<file path="config.mk">
export PLATFORM = ihp-sg13g2
export DESIGN_NAME = sfx_mixer
export DESIGN_NICKNAME = d
export VERILOG_FILES = /design/src/rtl/sfx_mixer.sv
export SDC_FILE = /design/constraint.sdc
export NUM_CORES = 1
export LEC_CHECK = 0
export ABC_AREA = 1
export BUFFER_PORTS_ARGS = -buffer_cell sg13g2_buf_4
export CORE_ASPECT_RATIO = 1.75
export CORE_UTILIZATION = 55
export CTS_CLUSTER_DIAMETER = 60
export DETAILED_ROUTE_END_ITERATION = 7
export PLACE_DENSITY_LB_ADDON = 0.05
export SLEW_MARGIN = 0
export SYNTH_ARGS = -nofsm -noshare
export SYNTH_HDL_FRONTEND = slang
export SYNTH_SLANG_ARGS = --single-unit
</file>
<file path="constraint.sdc">
create_clock -name clk -period 1.8 [get_ports clk]
set_input_delay 0.09 -clock clk [delete_from_list [all_inputs] [get_ports clk]]
set_output_delay 0.09 -clock clk [all_outputs]
set_load 0.05 [all_outputs]
</file>
<file path="src/rtl/sfx_mixer.sv">
// -----------------------------------------------------------------------------
// sfx_mixer
//
// Purpose:
//   Mixes three sound-effect square waves and one background-music square wave
//   onto a single PWM-gated speaker pin. Each source stays "active" for ACT_WIN
//   clocks after its last edge. A small FSM picks the highest-priority active
//   source (squash > home > jump > music). The selected source's registered
//   level is then gated by a free-running PWM carrier against the volume input.
//
// Configuration:
//   SFX_MUSIC_EN - when defined, the music channel and the MUSIC state are
//                  present. When undefined (the default build), music_snd is
//                  ignored, EFFECT falls back to IDLE, and IDLE only enters
//                  EFFECT.
//
// Ports:
//   clk         in   system clock (25.175 MHz)
//   reset_n     in   synchronous active-low reset
//   squash_snd  in   squash effect tone
//   home_snd    in   frog-home effect tone
//   jump_snd    in   jump effect tone
//   music_snd   in   background music tone
//   volume      in   PWM duty in 1/8 steps (0 = silent)
//   mute        in   forces audio_out low
//   audio_out   out  registered PWM-gated audio
//   sel         out  selected source: 0 none/music, 1 jump, 2 home, 3 squash
//   sfx_busy    out  high while an effect (not music) is selected
//
// States:
//   state   | meaning
//   --------+-----------------------------------------------
//   IDLE    | nothing active, output silent
//   MUSIC   | only music active, music drives the output
//   EFFECT  | an effect owns the output (sel = 1..3)
// -----------------------------------------------------------------------------
module sfx_mixer #(
    parameter logic [15:0] ACT_WIN  = 16'd40000,
    parameter int          PWM_BITS = 3
) (
    input  logic                clk,
    input  logic                reset_n,
    input  logic                squash_snd,
    input  logic                home_snd,
    input  logic                jump_snd,
    input  logic                music_snd,
    input  logic [PWM_BITS-1:0] volume,
    input  logic                mute,
    output logic                audio_out,
    output logic [1:0]          sel,
    output logic                sfx_busy
);

    localparam logic [1:0] ST_IDLE   = 2'd0;
`ifdef SFX_MUSIC_EN
    localparam logic [1:0] ST_MUSIC  = 2'd1;
`endif
    localparam logic [1:0] ST_EFFECT = 2'd2;

    // Bit index of each source equals its sel code: 0 music, 1 jump, 2 home, 3 squash.
    logic [3:0]          w_src;
    logic [3:0]          w_edge;
    logic [3:0]          w_act;
    logic [1:0]          w_best;
    logic [1:0]          w_state_nx;
    logic [1:0]          w_sel_nx;
    logic                w_level;

    logic [3:0]          r_src_q;
    logic [15:0]         r_cnt [4];
    logic [1:0]          r_state;
    logic [1:0]          r_sel;
    logic                r_busy;
    logic                r_audio;
    logic [PWM_BITS-1:0] r_carrier;

`ifdef SFX_MUSIC_EN
    assign w_src = {squash_snd, home_snd, jump_snd, music_snd};
`else
    // Music channel tied off; its counter never loads, so it is never active.
    logic w_unused_music;
    assign w_src          = {squash_snd, home_snd, jump_snd, 1'b0};
    assign w_unused_music = music_snd ^ w_act[0];
`endif

    assign w_edge = w_src ^ r_src_q;

    always_comb begin
        for (int i = 0; i < 4; i++) begin
            w_act[i] = (r_cnt[i] != 16'd0);
        end
    end

    // Highest-priority active effect, 0 when no effect is active.
    always_comb begin
        w_best = 2'd0;
        if (w_act[3]) begin
            w_best = 2'd3;
        end else if (w_act[2]) begin
            w_best = 2'd2;
        end else if (w_act[1]) begin
            w_best = 2'd1;
        end
    end

    always_comb begin
        w_state_nx = r_state;
        w_sel_nx   = r_sel;
        case (r_state)
            ST_IDLE: begin
                if (w_best != 2'd0) begin
                    w_state_nx = ST_EFFECT;
                    w_sel_nx   = w_best;
                end
`ifdef SFX_MUSIC_EN
                else if (w_act[0]) begin
                    w_state_nx = ST_MUSIC;
                    w_sel_nx   = 2'd0;
                end
`endif
            end
`ifdef SFX_MUSIC_EN
            ST_MUSIC: begin
                if (w_best != 2'd0) begin
                    w_state_nx = ST_EFFECT;
                    w_sel_nx   = w_best;
                end else if (!w_act[0]) begin
                    w_state_nx = ST_IDLE;
                    w_sel_nx   = 2'd0;
                end
            end
`endif
            ST_EFFECT: begin
                // While the current effect is active, w_best can only be equal
                // or higher, so following w_best gives strict-priority preemption
                // and, once the current one expires, reselection.
                if (w_best != 2'd0) begin
                    w_sel_nx = w_best;
                end
`ifdef SFX_MUSIC_EN
                else if (w_act[0]) begin
                    w_state_nx = ST_MUSIC;
                    w_sel_nx   = 2'd0;
                end
`endif
                else begin
                    w_state_nx = ST_IDLE;
                    w_sel_nx   = 2'd0;
                end
            end
            default: begin
                w_state_nx = ST_IDLE;
                w_sel_nx   = 2'd0;
            end
        endcase
    end

    // In MUSIC the sel code is 0, which is also the music bit of r_src_q.
    assign w_level = (r_state == ST_IDLE) ? 1'b0 : r_src_q[r_sel];

    always_ff @(posedge clk) begin
        if (!reset_n) begin
            r_src_q   <= '0;
            for (int i = 0; i < 4; i++) begin
                r_cnt[i] <= '0;
            end
            r_state   <= ST_IDLE;
            r_sel     <= 2'd0;
            r_busy    <= 1'b0;
            r_audio   <= 1'b0;
            r_carrier <= '0;
        end else begin
            r_src_q <= w_src;
            for (int i = 0; i < 4; i++) begin
                if (w_edge[i]) begin
                    r_cnt[i] <= ACT_WIN;
                end else if (r_cnt[i] != 16'd0) begin
                    r_cnt[i] <= r_cnt[i] - 16'd1;
                end
            end
            r_state   <= w_state_nx;
            r_sel     <= w_sel_nx;
            r_busy    <= (w_state_nx == ST_EFFECT);
            r_audio   <= w_level & (r_carrier < volume) & ~mute;
            r_carrier <= r_carrier + PWM_BITS'(1);
        end
    end

    assign audio_out = r_audio;
    assign sel       = r_sel;
    assign sfx_busy  = r_busy;

endmodule

</file>
==> results.md <==
* Status: complete, but fails checks
* Failing checks: fanout limit
* CP max stage cell: dfrbpq_2
* Busiest layer in global routing: Metal2
* Worst setup path category: flip-flop to flip-flop
* VDD IR-drop max at 0.003841 V
* Synthesis Warnings at 1
* Reg clk slew, reported paths at 0.03 ns
* Critical Path RT at 2.00 ns
* Cell Count Post-Placement at 362
* Layout net count at around 410
* Avg Cell Area, Syn at 16.92 sq um
* Hold Crit Class: flip-flop to flip-flop
* Multi-input gate area at 1687 sq um
* Worst setup EP type: flip-flop
* Via/cell ratio at between 4 and 5
* WP buf/inv at 2
* Htree depth at 4
* Area Overhead vs Synth at 28.16%
* Initial Util at ~57%
* Clock latency on the worst-skew pair at 0.33 ns
* CTS root buf: buf_4
* Placed inst area at 5447 sq um
* Area of the mapped netlist at just under 5000 sq um
* Final Hold Vio Count at 0
* Residual DRC at 0
* Vias in the first global route at 1927
* Register area at 2843 sq um
* Pin count of the biggest net entering global routing at 17
* Design Area, Final at 6160 sq um
* Cell mode on critical path: nor2_2
* Number of I/O pins at 14
* Grt Metal2 use at roughly 18%
* Die Height at 158.7 microns
* Initial antenna violation count at 0
* Maximum clock path buffer count at 2
* Slew Viols, Final at 0
* Cells after synthesis at about 280
* Cell Pwr Density at 549.1 nW/um^2
* Fin Clk Skew at 0.003086 ns
* Sequential fraction of the synthesis area at 59.12%
* Die W at 105.7 microns
* Worst EP arrival at approximately 1.9 ns
* LEAKAGE at 0.1817 uW
* #FFs+latches synth at slightly below 60
* Fin util at 72.67%
* CP max stage delay at 0.19 ns
* Share of cells above drive strength 1 at 14.22%
* Tapcell Cnt at 0
* Die area at between 15000 and 20000 sq um
* Post-synth top area share at roughly three fifths
* Final worst path period need at 1.669 ns
* Total wire length at 6507 microns
* N_diodes at 0
* Synth cell types at 25
* CTS tree: done
* Maximum clock rate at approximately 0.6 GHz
* WL per Instance at 15.95 microns
* Startpoint types: flip-flop
* Fill cells at approximately 400
* Slew Limit Headroom at 92.09%
* RSZ-0062 raised after global routing: true
* CTS Buf Count at 17
* Cell family with most CP delay: simple AND/OR/NAND/NOR gates
* Max Cap Viol at 0
* # setup viols final at 0
* TritonCTS sink count at 58
* Core area at around 8500 sq um
* Vias at roughly 2000
* Grt ovf at 0
* Top cells by area, synth: dfrbpq_1 59%, a21oi_1 8.5%, nand2_1 5.6%, inv_1 4.9%, nor2_1 3.9%
* Critical-path maximum fanout at 4
* Tot Pwr at between 3000 and 4000 uW
* GR Util Metal3 at under 10%
* Routed Antenna Nets at 0
* PortBufs at 12
* Hold_ws at 0.2694 ns
* Synth area leader: dfrbpq_1
* Worst-Margin Slew at 0.1983 ns
* 1st-pass router iterations at 4
* Global-route wire length before repair at 11090 microns
* Max-fanout violation count at 1
* GRT Total Usage at under 10%
* Period utilization at 92.75%
* Drt initial violations at 83
* Placement Rows at 32
* Placer congestion estimate at about 0.45
* Grt Metal4 use at 0%
* HPWL Detailed at about 4700 microns
* Critical-path cell list: nor2_2 > inv_2 > nor2_2 > nand2b_2 > nor2_2 > nand2b_2 > nor2_2 > nand3b_1 > nor2_2 > nand2b_1 > nor2_2 > nand2b_1 > nor2_2 > inv_2 > o21ai_1 > a21oi_1
* Final Non-Filler Cells at 408
## cells in the mapped netlist
cell type / n
xnor2_1: 8
a21o_1: 3
nand2b_2: 4
buf_1: 1
nand2b_1: 2
nand3_1: 3
nor2_1: 26
nand3b_1: 3
tiehi: 1
o21ai_1: 11
nor2_2: 6
a22oi_1: 1
and2_1: 1
nor2b_1: 3
nor3_1: 6
buf_8: 1
nand2_1: 37
inv_4: 1
buf_2: 3
nand4_1: 7
xor2_1: 7
inv_1: 43
dfrbpq_1: 58
a21oi_1: 45
nor3_2: 3
## timing repair
action,CTS,global route
hold endpoints to repair,9,0
hold buffers,7,0
gates resized for setup,1,11
setup buffers,0,16
pin swaps,0,11
endpoints found under the setup margin,2,42
## stage by stage
stage,TNS [ns],setup WS [ns]
floorplan,0,0.1709
global placement,0,0.07239
detailed placement,0,0.01641
CTS,0,0.01623
global route,-0.1048,-0.03673
finish,0,0.1306
## power breakdown
part	internal (uW)	switching (uW)	total (uW)
Clock	678	369	1050
Combinational	166	218	384
Sequential	1900	54.7	1950
Total	2740	642	3380
## per-layer routing
metal | part of all wire (%) | wire (microns)
Metal2 | 66 | 4305
Metal5 | 0 | 0
Metal4 | 1.4 | 88
Metal3 | 32 | 2114
## registers in the layout, summed over array words and instances, names as in the netlist
name and cells:
r_src_q 3, sel 2, r_state 1, r_cnt 48
audio_out 1, r_carrier 3
## kinds of logic after synthesis
| family | Yosys count | share of synthesized area [%] |
|---|---|---|
| other | 1 | 0.1510 |
| buffers and inverters | 49 | 6.304 |
| AOI/OAI and AO/OA | 60 | 11.59 |
| DFF | 58 | 59.12 |
| and+or+nand+nor | 101 | 18.31 |
| xor gates and xnor gates | 15 | 4.530 |
## path summary, 6_finish.rpt
path | startpoint | end | slack, ns | cells after the start
worst max-delay path | r_cnt[1][0] | r_cnt[1][12] | 0.13 | 16
worst min-delay path | r_cnt[3][0] | r_cnt[3][0] | 0.27 | 1
worst max register to register | r_cnt[1][0] | r_cnt[1][12] | 0.13 | 16
worst min register to register | r_cnt[3][0] | r_cnt[3][0] | 0.27 | 1
## cells in the final DEF, fill, tap and decap left out, drive strengths merged, types with 8 or more instances in the layout
cell type,Yosys,routed
dfrbpq,58,58
nand2,37,37
tiehi,1,58
o21ai,11,11
a21oi,45,45
nor2,32,32
inv,44,50
xnor2,8,8
nor3,9,9
buf,5,59
## layout make-up
type / instances / area share (%)
tie cells: 58 / 6.834
clock inverters: 6 / 0.5302
flip-flops and latches: 58 / 46.16
repair buffers: 49 / 8.689
inverters: 44 / 4.035
clock buffers: 17 / 6.362
multi-input cells: 176 / 27.39
No activity file was read; power rests on OpenSTA's default activity.
